**src/rtl/cg_pkg.sv**
```systemverilog
// Shared definitions for the conjugate-gradient iteration sequencer.
package cg_pkg;

  // Sequencer state encoding.
  typedef enum logic [2:0] {
    StIdle   = 3'd0,
    StInit   = 3'd1,
    StRsold  = 3'd2,
    StMatvec = 3'd3,
    StXr     = 3'd4,
    StPupd   = 3'd5,
    StCheck  = 3'd6,
    StDone   = 3'd7
  } cg_state_e;

  // fp32 convergence threshold applied to r.r.
  localparam logic [31:0] CG_TOL_DEFAULT = 32'h283424DC;

  // Number of cycles the Alu and both stages are held in reset before each iteration.
  localparam int unsigned CG_INIT_CYCLES = 2;

  // Memory words needed to hold one vector of num_eq elements.
  function automatic int unsigned cg_words(input int unsigned num_eq,
                                           input int unsigned units);
    return (num_eq + units - 1) / units;
  endfunction

endpackage

```
**src/rtl/cg_addr_gen.sv**
```systemverilog
// Word-address streamer: after a start pulse, emits WORDS consecutive addresses
// 0..WORDS-1 with rd_en high, then drops rd_en and returns to address 0.
module cg_addr_gen #(
  parameter int unsigned WORDS  = 2,
  parameter int unsigned ADDR_W = 16
) (
  input  logic              clk,
  input  logic              reset,
  input  logic              start,
  input  logic              clear,
  output logic              rd_en,
  output logic [ADDR_W-1:0] rd_addr,
  output logic              wrap
);

  localparam logic [ADDR_W-1:0] LAST_ADDR = ADDR_W'(WORDS - 1);

  logic              active_q;
  logic [ADDR_W-1:0] addr_q;

  // Address counter: runs once per start, clear aborts a partial stream.
  always_ff @(posedge clk) begin
    if (reset || clear) begin
      active_q <= 1'b0;
      addr_q   <= '0;
    end else if (start) begin
      active_q <= 1'b1;
      addr_q   <= '0;
    end else if (active_q) begin
      if (addr_q == LAST_ADDR) begin
        active_q <= 1'b0;
        addr_q   <= '0;
      end else begin
        addr_q <= addr_q + 1'b1;
      end
    end
  end

  // Strobe and address follow the counter; wrap marks the final word.
  always_comb begin
    rd_en   = active_q;
    rd_addr = addr_q;
    wrap    = active_q && (addr_q == LAST_ADDR);
  end

endmodule

```
**src/rtl/cg_iteration_sequencer.sv**
```systemverilog
// Iteration sequencer for the conjugate-gradient Alu: drives stage resets, streams
// vector-memory reads, tracks Alu handshakes and decides convergence or timeout.
module cg_iteration_sequencer
  import cg_pkg::*;
#(
  parameter int unsigned NUM_EQ      = 10,
  parameter int unsigned NO_OF_UNITS = 8,
  parameter int unsigned MAX_ITER    = 64,
  parameter int unsigned WDOG_CYCLES = 4096,
  parameter int unsigned ADDR_W      = 16,
  parameter logic [31:0] TOL         = CG_TOL_DEFAULT
) (
  input  logic              clk,
  input  logic              reset,
  input  logic              go_i,
  input  logic              vxv1_finish_i,
  input  logic              mxv1_finish_i,
  input  logic              xr_done_i,
  input  logic              p_we_i,
  input  logic              rsnew_valid_i,
  input  logic [31:0]       rsnew_i,
  output logic              alu_reset_o,
  output logic              reset_vxv1_o,
  output logic              reset_mxv1_o,
  output logic              rd_en_o,
  output logic [ADDR_W-1:0] rd_addr_o,
  output logic              bank_sel_o,
  output logic [15:0]       iter_o,
  output logic              busy_o,
  output logic              done_o,
  output logic              converged_o,
  output logic              timeout_o
);

  localparam int unsigned WORDS  = cg_words(NUM_EQ, NO_OF_UNITS);
  localparam int unsigned CNT_W  = $clog2(WORDS + 1);
  localparam int unsigned WDOG_W = $clog2(WDOG_CYCLES + 1);
  localparam int unsigned INIT_W = $clog2(CG_INIT_CYCLES + 1);

  cg_state_e         state_q, state_d;
  logic [INIT_W-1:0] init_cnt_q, init_cnt_d;
  logic [15:0]       iter_q, iter_d;
  logic              bank_q, bank_d;
  logic              conv_q, conv_d;
  logic              tout_q, tout_d;
  logic [WDOG_W-1:0] wdog_q, wdog_d;
  logic [CNT_W-1:0]  pwe_cnt_q, pwe_cnt_d;
  logic [31:0]       rsnew_q, rsnew_d;
  logic              rs_seen_q, rs_seen_d;

  logic              wait_state;
  logic              rs_conv;
  logic              ag_start;
  logic              ag_clear;
  logic              ag_rd_en;
  logic [ADDR_W-1:0] ag_rd_addr;
  logic              ag_wrap;
  logic              unused_sig;

  cg_addr_gen #(
    .WORDS  (WORDS),
    .ADDR_W (ADDR_W)
  ) u_addr_gen (
    .clk     (clk),
    .reset   (reset),
    .start   (ag_start),
    .clear   (ag_clear),
    .rd_en   (ag_rd_en),
    .rd_addr (ag_rd_addr),
    .wrap    (ag_wrap)
  );

  // r.r is non-negative, so the sign bit carries no information.
  assign rs_conv    = rsnew_q[30:0] < TOL[30:0];
  assign unused_sig = ^{ag_wrap, rsnew_q[31]};

  // State and datapath registers.
  always_ff @(posedge clk) begin
    if (reset) begin
      state_q    <= StIdle;
      init_cnt_q <= '0;
      iter_q     <= '0;
      bank_q     <= 1'b0;
      conv_q     <= 1'b0;
      tout_q     <= 1'b0;
      wdog_q     <= '0;
      pwe_cnt_q  <= '0;
      rsnew_q    <= '0;
      rs_seen_q  <= 1'b0;
    end else begin
      state_q    <= state_d;
      init_cnt_q <= init_cnt_d;
      iter_q     <= iter_d;
      bank_q     <= bank_d;
      conv_q     <= conv_d;
      tout_q     <= tout_d;
      wdog_q     <= wdog_d;
      pwe_cnt_q  <= pwe_cnt_d;
      rsnew_q    <= rsnew_d;
      rs_seen_q  <= rs_seen_d;
    end
  end

  // Next-state: handshake sequencing, rsnew/p_we bookkeeping, iteration decision, watchdog.
  always_comb begin
    state_d    = state_q;
    init_cnt_d = init_cnt_q;
    iter_d     = iter_q;
    bank_d     = bank_q;
    conv_d     = conv_q;
    tout_d     = tout_q;
    pwe_cnt_d  = pwe_cnt_q;
    rsnew_d    = rsnew_q;
    rs_seen_d  = rs_seen_q;
    ag_start   = 1'b0;
    wait_state = state_q inside {StRsold, StMatvec, StXr, StPupd};

    // rsnew may arrive anywhere in the Alu phases; the latest value wins.
    if (wait_state && rsnew_valid_i) begin
      rsnew_d   = rsnew_i;
      rs_seen_d = 1'b1;
    end
    // Saturating count, so surplus p writes cannot disturb the exit test.
    if ((state_q == StPupd) && p_we_i && (pwe_cnt_q != CNT_W'(WORDS))) begin
      pwe_cnt_d = pwe_cnt_q + 1'b1;
    end

    unique case (state_q)
      StIdle, StDone: begin
        if (go_i) begin
          state_d    = StInit;
          init_cnt_d = '0;
          iter_d     = '0;
          bank_d     = 1'b0;
          conv_d     = 1'b0;
          tout_d     = 1'b0;
          pwe_cnt_d  = '0;
          rs_seen_d  = 1'b0;
        end
      end
      StInit: begin
        if (init_cnt_q == INIT_W'(CG_INIT_CYCLES - 1)) begin
          state_d    = StRsold;
          init_cnt_d = '0;
          ag_start   = 1'b1;
        end else begin
          init_cnt_d = init_cnt_q + 1'b1;
        end
      end
      StRsold: begin
        if (vxv1_finish_i) state_d = StMatvec;
      end
      StMatvec: begin
        if (mxv1_finish_i) state_d = StXr;
      end
      StXr: begin
        if (xr_done_i) state_d = StPupd;
      end
      StPupd: begin
        if ((pwe_cnt_d == CNT_W'(WORDS)) && rs_seen_d) state_d = StCheck;
      end
      StCheck: begin
        iter_d = iter_q + 16'd1;
        if (rs_conv) begin
          state_d = StDone;
          conv_d  = 1'b1;
        end else if (iter_q == 16'(MAX_ITER - 1)) begin
          state_d = StDone;
          tout_d  = 1'b1;
        end else begin
          state_d    = StInit;
          bank_d     = ~bank_q;
          init_cnt_d = '0;
          pwe_cnt_d  = '0;
          rs_seen_d  = 1'b0;
        end
      end
      default: state_d = StIdle;
    endcase

    // Watchdog only fires if the wait state would otherwise persist.
    if (wait_state && (state_d == state_q) && (wdog_q == WDOG_W'(WDOG_CYCLES - 1))) begin
      state_d = StDone;
      tout_d  = 1'b1;
      conv_d  = 1'b0;
    end
    wdog_d = (!wait_state || (state_d != state_q)) ? '0 : wdog_q + 1'b1;
  end

  // Abort an unfinished read stream when RSOLD is left early.
  assign ag_clear = (state_q == StRsold) && (state_d != StRsold);

  // Moore outputs decoded from the current state.
  always_comb begin
    alu_reset_o  = 1'b0;
    reset_vxv1_o = 1'b1;
    reset_mxv1_o = 1'b1;
    busy_o       = 1'b1;
    done_o       = 1'b0;
    case (state_q)
      StIdle: begin
        alu_reset_o = 1'b1;
        busy_o      = 1'b0;
      end
      StInit:  alu_reset_o = 1'b1;
      StRsold: reset_vxv1_o = 1'b0;
      StMatvec, StXr, StPupd, StCheck: begin
        reset_vxv1_o = 1'b0;
        reset_mxv1_o = 1'b0;
      end
      StDone: begin
        busy_o = 1'b0;
        done_o = 1'b1;
      end
      default: begin
        alu_reset_o = 1'b1;
        busy_o      = 1'b0;
      end
    endcase
    rd_en_o     = ag_rd_en;
    rd_addr_o   = ag_rd_addr;
    bank_sel_o  = bank_q;
    iter_o      = iter_q;
    converged_o = conv_q;
    timeout_o   = tout_q;
  end

endmodule

```
**config.mk**
```make
export PLATFORM = ihp-sg13g2
export DESIGN_NAME = cg_iteration_sequencer
export DESIGN_NICKNAME = d
export VERILOG_FILES = /design/src/rtl/cg_pkg.sv /design/src/rtl/cg_addr_gen.sv /design/src/rtl/cg_iteration_sequencer.sv
export SDC_FILE = /design/constraint.sdc
export NUM_CORES = 1
export LEC_CHECK = 0
export ABC_CLOCK_PERIOD_IN_PS = 3700
export BUFFER_PORTS_ARGS = -buffer_cell sg13g2_buf_2
export CAP_MARGIN = 20
export CORE_ASPECT_RATIO = 0.8
export CORE_MARGIN = 30
export CORE_UTILIZATION = 30
export CTS_BUF_LIST = sg13g2_buf_2 sg13g2_buf_4 sg13g2_buf_8
export CTS_CLUSTER_DIAMETER = 30
export DETAILED_ROUTE_END_ITERATION = 16
export PLACE_DENSITY_LB_ADDON = 0.3
export SKIP_CTS_REPAIR_TIMING = 1
export SYNTH_ARGS = -nofsm -noshare
export SYNTH_HDL_FRONTEND = slang
export SYNTH_HIERARCHICAL = 1
export SYNTH_SLANG_ARGS = --single-unit
```
**constraint.sdc**
```tcl
create_clock -name clk -period 3.7 [get_ports clk]
set_clock_uncertainty 0.2 [all_clocks]
set_input_delay 0.925 -clock clk [delete_from_list [all_inputs] [get_ports clk]]
set_output_delay 0.925 -clock clk [all_outputs]
set_load 0.05 [all_outputs]
```
Yosys cells after proc, flatten, opt, wreduce, memory -nomap -nowiden. Cells that the tools add are included.

$add $sub $neg: 5. $mul: 0. Divide/modulo/power cells: 0. Magnitude comparators: 1. Eq/ne operators: 23. Shifts and indexed selects: 0. Mux-type cells: 48. Bitwise operators: 1. Reduce and logical (&&, ||, !) cells: 27.

Operators with widths (count): 16-bit by 1-bit adder with 16-bit output (second input constant) (2); 16-bit two-way mux (2); 16-bit one-hot mux with 2 select lines (1); 31-bit by 30-bit less-than comparator with 1-bit output (second input constant) (1); 3-bit two-way mux (9); 1-bit two-way mux (21); 3-bit one-hot mux with 7 select lines (1); 16-bit by 1-bit == test with 1-bit output (second input constant) (1); 16-bit by 6-bit == test with 1-bit output (second input constant) (1); 2-bit two-way mux (8); 13-bit by 1-bit adder with 13-bit output (second input constant) (1); 13-bit by 12-bit == test with 1-bit output (second input constant) (1); 3-bit == test (second input constant) (4); 4-bit AND reduction (3); 2-bit OR reduction (5); 2-bit != test (second input constant) (4); 1-bit one-hot mux with 2 select lines (4); 1-bit logical AND (7); 3-bit by 2-bit == test with 1-bit output (second input constant) (2); 3-bit != test (second input constant) (2); 2-bit one-hot mux with 3 select lines (1); 3-bit nonzero test (2); 5-bit OR reduction (1); 2-bit by 1-bit adder with 2-bit output (second input constant) (2); other kinds (18) (19).

Register bits: 88. Latch bits: 0. Memory bits (writable): 0. Bits in read-only memories: 0. Input port bits: 40. Output and inout bits: 41. Logic and storage cells: 117. Memories: 0.

Logic depth before layout (Yosys ltp). Gate-level depths: netlist of the first run.

Depth after elaboration: 16. Mapped depth: 13. Mapped depth without buffers: 11.

Hierarchy. The synthesis of the first run kept the hierarchy.

By module, submodules not included: cg_iteration_sequencer (instances 1, cells each 422, area an instance 6831.2 µm²); cg_addr_gen (instances 1, cells each 97, area an instance 1598.5 µm²).

Worst setup path after synthesis of the first run. OpenSTA, ideal clock, no wires.

Kind: input to register. Start: input port p_we_i. End: register u_addr_gen.addr_q[10] (netlist: u_addr_gen/rd_addr[10]). Arrival time: 2.035 ns. Path slack: 1.343 ns. Stages: 11. Buffers on the path: 2. Cells stage by stage: nand3b_1 -> nand4_1 -> nand3_1 -> nand2b_1 -> nor4_1 -> nor3_1 -> or2_1 -> nand2b_1 -> buf_1 -> buf_1 -> nor2_1.

Longest elaborated chain between the ends: 15.

Ends and longest elaborated chain: start, declared (RTL line cg_iteration_sequencer.sv:19) `input logic p_we_i,`; 1-bit logical AND (*) (2 in a row) (RTL line cg_iteration_sequencer.sv:124) `if ((state_q == StPupd) && p_we_i && (pwe_cnt_q != CNT_W'(WORDS))) begin`; 2-bit two-way mux (*) (RTL line cg_iteration_sequencer.sv:124); 2-bit == test (*) (RTL line cg_iteration_sequencer.sv:160) `if ((pwe_cnt_d == CNT_W'(WORDS)) && rs_seen_d) state_d = StCheck;`; 1-bit logical AND (*) (RTL line cg_iteration_sequencer.sv:160); 3-bit two-way mux (*) (RTL line cg_iteration_sequencer.sv:160); 3-bit one-hot mux with 7 select lines (*) (RTL line cg_iteration_sequencer.sv:128) `unique case (state_q)`; 3-bit == test (RTL line cg_iteration_sequencer.sv:182) `if (wait_state && (state_d == state_q) && (wdog_q == WDOG_W'(WDOG_CYCLES - 1))) begin`; 1-bit logical AND (2 in a row) (RTL line cg_iteration_sequencer.sv:182); 3-bit two-way mux (*) (RTL line cg_iteration_sequencer.sv:182); 3-bit by 2-bit != test with 1-bit output (*) (RTL line cg_iteration_sequencer.sv:191) `assign ag_clear = (state_q == StRsold) && (state_d != StRsold);`; 1-bit logical AND (*) (RTL line cg_iteration_sequencer.sv:191); via ag_clear (RTL line cg_iteration_sequencer.sv:54) `logic ag_clear;`; 1-bit logical OR (*) (RTL line cg_addr_gen.sv:23) `if (reset || clear) begin`; 2-bit OR reduction (no line) (*); end signal, assigned (RTL line cg_addr_gen.sv:34) `addr_q <= addr_q + 1'b1;`; end, declared (RTL line cg_addr_gen.sv:19) `logic [ADDR_W-1:0] addr_q;`.

Mark *: on every way through the listed nets, which the timed path passes. The rest lies on a longest branch. A chain may end at the register's enable or synchronous reset.

Final worst setup path of the first run.
Start: input port p_we_i. End: register u_addr_gen.addr_q[7] (netlist: u_addr_gen/rd_addr[7]).

Same word-level chain as after synthesis.

==> results of run 1 <==
[metal layers]
| layer | part of all wire (%) | global-route usage, % | wire length (um) | vias to the layer above |
|---|---|---|---|---|
| Metal1 | - | - | - | 2124 |
| Metal2 | 52 | 10.8 | 8920 | 1735 |
| Metal3 | 46 | 7.52 | 7780 | 46 |
| Metal4 | 1.7 | 0.0908 | 290 | 0 |
| Metal5 | 0 | 0 | 0 | - |
[report_power, final]
group	switching, mW	internal (mW)
logic	0.0945	0.0442
clock network	0.254	0.343
registers	0.00809	1.28
total	0.357	1.66
[worst paths after layout]
kind	endpoint	slack, ps	startpoint	cells after the start
max	u_addr_gen/rd_addr[7]$_SDFFE_PP0P_	1120	p_we_i	12
min	init_cnt_q[1]$_SDFFE_PP0P_	70	init_cnt_q[1]$_SDFFE_PP0P_	2
max reg2reg	u_addr_gen/rd_addr[7]$_SDFFE_PP0P_	1210	state_q[0]$_SDFF_PP0_	14
min reg2reg	init_cnt_q[1]$_SDFFE_PP0P_	70	init_cnt_q[1]$_SDFFE_PP0P_	2
[worst max-delay path, delay by kind of cell]
| kind | cells | cell delay (ps) |
|---|---|---|
| buf+inv | 3 | 390 |
| simple gates | 9 | 1170 |
[through the flow]
step                hold WS [ps]  utilization, %  cell area, sq um
global placement            63.2            35.1              9660
CTS                         74.5            36.8             10100
finish                      73.4            36.8             10100
floorplan                   51.1               -              9020
global route                 104            36.8             10100
detailed placement          64.4            35.1              9660
[flip-flops by register name (all words and copies together) (netlist names)]
register and count:
bank_sel_o 1, converged_o 1, init_cnt_q 2, iter_o 16
pwe_cnt_q 2, rs_seen_q 1, rsnew_q 29, state_q 3
timeout_o 1, u_addr_gen/rd_addr 16, u_addr_gen/rd_en 1, wdog_q 13
[placed cells by master (no fill, tap or decap), types with 17 or more instances in the layout]
cell / instances
sg13g2_o21ai_1: 19
sg13g2_nor4_1: 22
sg13g2_buf_8: 17
sg13g2_dfrbpq_1: 86
sg13g2_xnor2_1: 27
sg13g2_buf_1: 32
sg13g2_a21oi_1: 48
sg13g2_nand2_1: 86
sg13g2_nor2_1: 50
sg13g2_inv_1: 34
sg13g2_tiehi: 86
sg13g2_buf_2: 77
sg13g2_nand3_1: 17
[area by class of cell]
class	count	area (sq um)	share of cell area [%]
repair buffers	109	931	9.20
flip-flops and latches	86	4210	41.6
multi-input cells	380	3760	37.2
inverters	24	131	1.29
clock buffers	17	401	3.96
tie cells	86	624	6.17
clock inverters	10	54.4	0.538
==> flow_summary_export.csv, run 1 <==
group,metric,value,unit
route,vias_per_cell,5.48,
pwr,totalPowerFinal,2.02,mW
route,drt_pass1_iterations,4,
clock_tree,path_clk_slew,30,ps
clock_tree,cts.path.max_buffers,2,
route,route.detailed.drc,0,
timing,timing.setup.tns,0,ps
final_layout,final_layout_size_suffix_gt1_share,15.4,%
grt,first_global_vias,4170,
grt,grt_first_pass_wirelength,27300,um
setup_path,cpMaxStageDelayCell,"sg13g2_nor4_1",
final_layout,fill_cells,1814,
setup_path,arrival_time_reported_for_the_critical_path_endpoint,2480,ps
clock_tree,tritoncts,"built",
setup_path,crit_fanout,8,
die,dieArea,0.0519,sq mm
worst_hold_path,min_path_type,"reg2reg",
clock_tree,cts_buffers,17,
setup_path,startpoint_kind_of_the_worst_setup_timing_path,"primary input",
setup_path,critical_path_capture_point_type,"flip-flop",
setup_path,critPathMaxStageDelay,190,ps
logic_synthesis,syn_area,0.00842,sq mm
grt,grt_util_all_layers,4.51,%
place,post-dp-hpwl,13600,um
final_layout,design.final.nets,744,
route,vias,3905,
die,fp.coreArea,0.0275,sq mm
setup_path,path_cells,"buf_2, nand3b_1, nand4_1, nand3_1, nand2b_1, nor4_1, nor3_1, or2_1, nand2b_1, buf_1, buf_1, nor2_1",
clock_tree,htree_num_levels,4,
logic_synthesis,yosysWarningCount,4,
grt,antenna_violations_before_repair,0,
route,routedWlPerCell,23.9,um
die,std_cell_rows,39,
clock_tree,cts-root-buf,"sg13g2_buf_8",
timing,max-slew-margin-rel,82.2,%
clock_tree,clock_sink_count,86,
die,num_io_pins,81,
timing,max_frequency,387,MHz
final_layout,antenna_cells,0,
setup_path,path_class,"in2reg",
timing,timing.final.ws_setup,1120,ps
route,totalWireLength,17000,um
timing,tightestPinTransition,446,ps
timing,finalHoldViolCount,0,
die,initial_core_util,30.6,%
route,detail-route-antenna-nets,0,
timing,fin_crit,2580,ps
pwr,vdd.ir_drop.worst,1.91,mV
logic_synthesis,synthesis.instances,517,
place,placement.setup.worst_slack,843,ps
run,timing.max_cap.violations,0,
timing,finalMaxSlewViolations,0,
outcome,outcome,"finished with violations",
outcome,violations,"fanout limit",
grt,grt_overflow_total,0,
die,floorplan.die.width,247,um
timing,finalSetupViolations,0,
clock_tree,worst_skew_pair.late_latency,240,ps
route,drt_first_iter_violations,240,
logic_synthesis,synthesis.area_per_instance,16.3,sq um
timing,final_min_period_over_clock_period,69.8,%
setup_path,critical_path_required,3600,ps
pwr,powerDensity,200,mW/mm^2
place,gp_congestion,0.532,
timing,rsz0062_at_grt,"false",
final_layout,area.growth.synth_to_final,20.2,%
die,die_h,210,um
timing,pins_over_their_fanout_limit,1,
place,portBuffers,77,
die,n_tap_cell,0,
final_layout,final-instance-count-excl-fill,712,
place,dpl.cell_count,685,
grt,grt_max_degree,17,
pwr,static-leakage-power,1120,nW
No activity file was read; power rests on OpenSTA's default activity.
==> run 2: changes to the inputs <==
Settings changed: ABC_CLOCK_PERIOD_IN_PS 3700 to 2600.
Clock period 3.7 ns to 2.6 ns, I/O delays scaled along.
==> flow_summary_export.csv, run 2 (same netlist as run 1, synthesis figures left out) <==
group,metric,value,unit
route,routedWlPerCell,23.9,um
grt,groute.layer.metal2.usage,10.4,%
final_layout,design.final.nets,746,
setup_path,critical_path_required,2510,ps
route,drt_pass1_iterations,4,
timing,fin_crit,2130,ps
timing,final_min_period_over_clock_period,82.0,%
clock_tree,cts_buffers,17,
final_layout,final_core_utilization,36.8,%
outcome,violations,"fanout limit",
die,std_cell_rows,39,
die,initial_core_util,30.6,%
pwr,vdd.ir_drop.worst,3.01,mV
final_layout,largest_reg_flops,29,
die,num_io_pins,81,
route,vias_per_cell,5.44,
timing,max-slew-margin-rel,82.2,%
pwr,powerDensity,284,mW/mm^2
grt,grt_max_degree,17,
final_layout,antenna_cells,0,
route,totalWireLength,17100,um
setup_path,crit_fanout,8,
clock_tree,tritoncts,"built",
grt,busiest_layer,"Metal2",
clock_tree,cts.path.max_buffers,2,
setup_path,startpoint_kind_of_the_worst_setup_timing_path,"primary input",
clock_tree,cts-root-buf,"sg13g2_buf_8",
clock_tree,path_clk_slew,30,ps
run,timing.max_cap.violations,0,
final_layout,multi_input_comb_area,0.00376,sq mm
setup_path,setup.reg_to_reg.worst_slack,490,ps
place,gp_congestion,0.534,
timing,finalMaxSlewViolations,0,
die,die_h,210,um
timing,tightestPinTransition,446,ps
timing,finalHoldViolCount,0,
route,drt_first_iter_violations,151,
setup_path,path_class,"in2reg",
setup_path,critical_path_capture_point_type,"flip-flop",
clock_tree,htree_num_levels,4,
final_layout,area.growth.synth_to_final,20.5,%
route,route.detailed.drc,0,
final_layout,fill_cells,1772,
timing,max_frequency,469,MHz
place,post-dp-hpwl,13800,um
pwr,totalPowerFinal,2.88,mW
final_layout,layout_common_cells,"86 x sg13g2_nand2_1, 86 x sg13g2_dfrbpq_1, 86 x sg13g2_tiehi",
die,n_tap_cell,0,
pwr,static-leakage-power,1120,nW
route,vias,3886,
route,detail-route-antenna-nets,0,
clock_tree,worst_skew_pair.late_latency,240,ps
grt,grt_util_metal4,0.132,%
die,fp.coreArea,0.0275,sq mm
setup_path,arrival_time_reported_for_the_critical_path_endpoint,2040,ps
grt,grt_first_pass_wirelength,26600,um
grt,grt_overflow_total,0,
grt,grt_util_all_layers,4.44,%
timing,finalSetupViolations,0,
grt,grt_util_metal3,7.47,%
place,placed_area,0.00968,sq mm
die,dieArea,0.0519,sq mm
final_layout,fin_area,0.0101,sq mm
timing,rsz0062_at_grt,"false",
clock_tree,clock_sink_count,86,
final_layout,final_layout_size_suffix_gt1_share,15.7,%
final_layout,largest_register_by_flop_count,"rsnew_q",
die,floorplan.die.width,247,um
worst_hold_path,min_path_type,"reg2reg",
final_layout,final-seq-area,0.00421,sq mm
place,portBuffers,77,
grt,first_global_vias,4034,
grt,antenna_violations_before_repair,0,
timing,pins_over_their_fanout_limit,1,
outcome,outcome,"finished with violations",
timing,timing.setup.tns,0,ps
## run 2: routing by layer
layer	routed length, um	vias to the layer above
Metal1	-	2132
Metal2	8950	1691
Metal3	7780	61
Metal4	321	2
Metal5	5	-
## run 2: worst paths after layout
path                                                  from                                  to  cells after the start
worst max-delay path                                p_we_i  u_addr_gen/rd_addr[6]$_SDFFE_PP0P_                     11
worst min-delay path            init_cnt_q[1]$_SDFFE_PP0P_          init_cnt_q[1]$_SDFFE_PP0P_                      2
worst max register to register       state_q[2]$_SDFF_PP0_  u_addr_gen/rd_addr[6]$_SDFFE_PP0P_                     11
worst min register to register  init_cnt_q[1]$_SDFFE_PP0P_          init_cnt_q[1]$_SDFFE_PP0P_                      2
## run 2: worst max-delay path: stages
cell             delay (ps)
sg13g2_buf_2             70
sg13g2_nand3b_1         110
sg13g2_nand4_1           80
sg13g2_nand3_1          140
sg13g2_nand2b_1         150
sg13g2_nor4_1           180
sg13g2_nor3_1            80
sg13g2_or2_1            120
sg13g2_nand2b_1         180
sg13g2_buf_1            190
sg13g2_nor2_1            80
## run 2: through the flow
step	std cells	setup WS, ps	hold slack (ps)
after floorplan	601	518	51.1
after global placement	687	264	63.4
after detailed placement	687	199	68.4
after CTS	714	449	78.7
after global routing	714	254	95.0
final	714	469	75.6
## run 2: report_power, final
| part | total (mW) | switching (mW) | internal, mW |
|---|---|---|---|
| Clock | 0.851 | 0.363 | 0.488 |
| Combinational | 0.201 | 0.136 | 0.0657 |
| Sequential | 1.83 | 0.0102 | 1.82 |
## run 2: area by class of cell
class	instances	area share, %
tie cells	86	6.16
inverters	24	1.29
clock inverters	10	0.537
multi-input cells	380	37.1
repair buffers	111	9.36
flip-flops and latches	86	41.6
clock buffers	17	3.96
==> run 3: changes to the inputs <==
Settings changed: ABC_CLOCK_PERIOD_IN_PS 2600 to 1850.
Clock period 2.6 ns to 1.85 ns, I/O delays scaled along.
==> flow_summary_export.csv, run 3 (same netlist as run 1, synthesis figures left out) <==
group,metric,value,unit
clock_tree,path_clk_slew,30,ps
outcome,violations,"fanout limit",
worst_hold_path,hold_path_depth,2,
clock_tree,tritoncts,"built",
clock_tree,clock_sink_count,86,
outcome,outcome,"finished with violations",
die,num_io_pins,81,
timing,tightestPinTransition,395,ps
final_layout,layout_common_cells,"86 x sg13g2_tiehi, 86 x sg13g2_buf_2, 84 x sg13g2_nand2_1",
pwr,vdd.ir_drop.worst,7.38,mV
timing,max_frequency,565,MHz
clock_tree,cts.path.max_buffers,2,
route,route.detailed.drc,0,
setup_path,arrival_time_reported_for_the_critical_path_endpoint,1680,ps
timing,timing.final.ws_setup,81.1,ps
place,placed_area,0.0100,sq mm
place,gp_congestion,0.530,
route,drt_first_iter_violations,204,
timing,final_min_period_over_clock_period,95.6,%
timing,fin_crit,1770,ps
die,n_tap_cell,0,
pwr,powerDensity,387,mW/mm^2
die,initial_core_util,30.6,%
die,fp.coreArea,0.0275,sq mm
timing,finalHoldViolCount,0,
die,dieArea,0.0519,sq mm
die,std_cell_rows,39,
final_layout,antenna_cells,0,
setup_path,path_class,"reg2reg",
setup_path,crit_fanout,8,
route,vias_per_cell,5.37,
setup_path,reg2regPathDepth,11,
clock_tree,worst_skew_pair.late_latency,230,ps
final_layout,area.growth.synth_to_final,25.7,%
final_layout,fin_area,0.0106,sq mm
grt,grt_overflow_total,0,
setup_path,critical_path_capture_point_type,"flip-flop",
setup_path,critPathMaxStageDelay,220,ps
grt,grt_util_all_layers,4.51,%
grt,grt_first_pass_wirelength,27100,um
route,detail-route-antenna-nets,0,
route,vias,4076,
final_layout,design.final.nets,791,
clock_tree,cts-root-buf,"sg13g2_buf_8",
pwr,static-leakage-power,1090,nW
die,floorplan.die.width,247,um
setup_path,startpoint_kind_of_the_worst_setup_timing_path,"flip-flop",
clock_tree,cts_buffers,17,
timing,pins_over_their_fanout_limit,1,
timing,finalSetupViolations,0,
final_layout,largest_register_by_flop_count,"rsnew_q",
place,placement.setup.worst_slack,-233,ps
grt,antenna_violations_before_repair,0,
grt,grt_max_degree,17,
place,post-dp-hpwl,14100,um
die,die_h,210,um
grt,first_global_vias,4170,
setup_path,path_cells,"buf_2, xnor2_1, o21ai_1, a221oi_1, buf_1, nor4_2, nor3_2, or2_1, nand2b_2, buf_4, nor2_1",
setup_path,critical_path_required,1760,ps
route,drt_pass1_iterations,4,
timing,max-slew-margin-rel,84.3,%
setup_path,cpMaxStageDelayCell,"sg13g2_dfrbpq_2",
run,timing.max_cap.violations,0,
place,portBuffers,77,
final_layout,largest_reg_flops,29,
route,routedWlPerCell,23.1,um
timing,finalMaxSlewViolations,0,
clock_tree,htree_num_levels,4,
route,totalWireLength,17600,um
worst_hold_path,min_path_type,"reg2reg",
final_layout,fill_cells,1820,
final_layout,final_layout_size_suffix_gt1_share,17.8,%
## run 3: metrics by stage
| step | util [%] | power (mW) | hold WS (ps) | instances | TNS, ps |
|---|---|---|---|---|---|
| after floorplan | - | 2.80 | 51.1 | 601 | 0 |
| after global placement | 36.4 | 2.90 | 65.5 | 726 | -2230 |
| after detailed placement | 36.4 | 2.91 | 68.8 | 726 | -3370 |
| after CTS | 38.1 | 4.12 | 78.9 | 753 | -389 |
| after global routing | 38.4 | 4.24 | 105 | 759 | -404 |
| final | 38.4 | 4.09 | 77.6 | 759 | 0 |
## run 3: metal layers
metal	wire length [um]	vias up	share of wire (%)	GRT usage (%)
Metal1	-	2220	-	-
Metal2	9280	1811	53	10.5
Metal3	8100	45	46	7.77
Metal4	195	0	1.1	0
Metal5	0	-	0	0
## run 3: path summary, 6_finish.rpt
| check | slack [ps] | start | to |
|---|---|---|---|
| hold reg to reg | 80 | init_cnt_q[1]$_SDFFE_PP0P_ | init_cnt_q[1]$_SDFFE_PP0P_ |
| hold / removal | 80 | init_cnt_q[1]$_SDFFE_PP0P_ | init_cnt_q[1]$_SDFFE_PP0P_ |
| setup reg to reg | 80 | state_q[2]$_SDFF_PP0_ | u_addr_gen/rd_addr[13]$_SDFFE_PP0P_ |
| setup / recovery | 80 | state_q[2]$_SDFF_PP0_ | u_addr_gen/rd_addr[13]$_SDFFE_PP0P_ |
## run 3: area by class of cell
class                           instances  area [sq um]  share of cell area [%]
Clock buffer                           17           401                    3.79
Clock inverter                         10          54.4                   0.515
Inverter                               24           131                    1.24
Multi-Input combinational cell        380          3800                    36.0
Sequential cell                        86          4220                    39.9
Tie cell                               86           624                    5.90
Timing Repair Buffer                  156          1340                    12.7
## run 3: worst max-delay path: cells and delay by family, from the launching register on
kind	cells	cell delay [ps]
and+or+nand+nor	5	490
buffers and inverters	3	330
AOI/OAI and AO/OA	2	280
DFF	1	220
xor gates and xnor gates	1	120
## run 3: power breakdown
group / switching (mW) / internal (mW)
combinational: 0.201 / 0.121
clock: 0.512 / 0.685
sequential: 0.0184 / 2.55
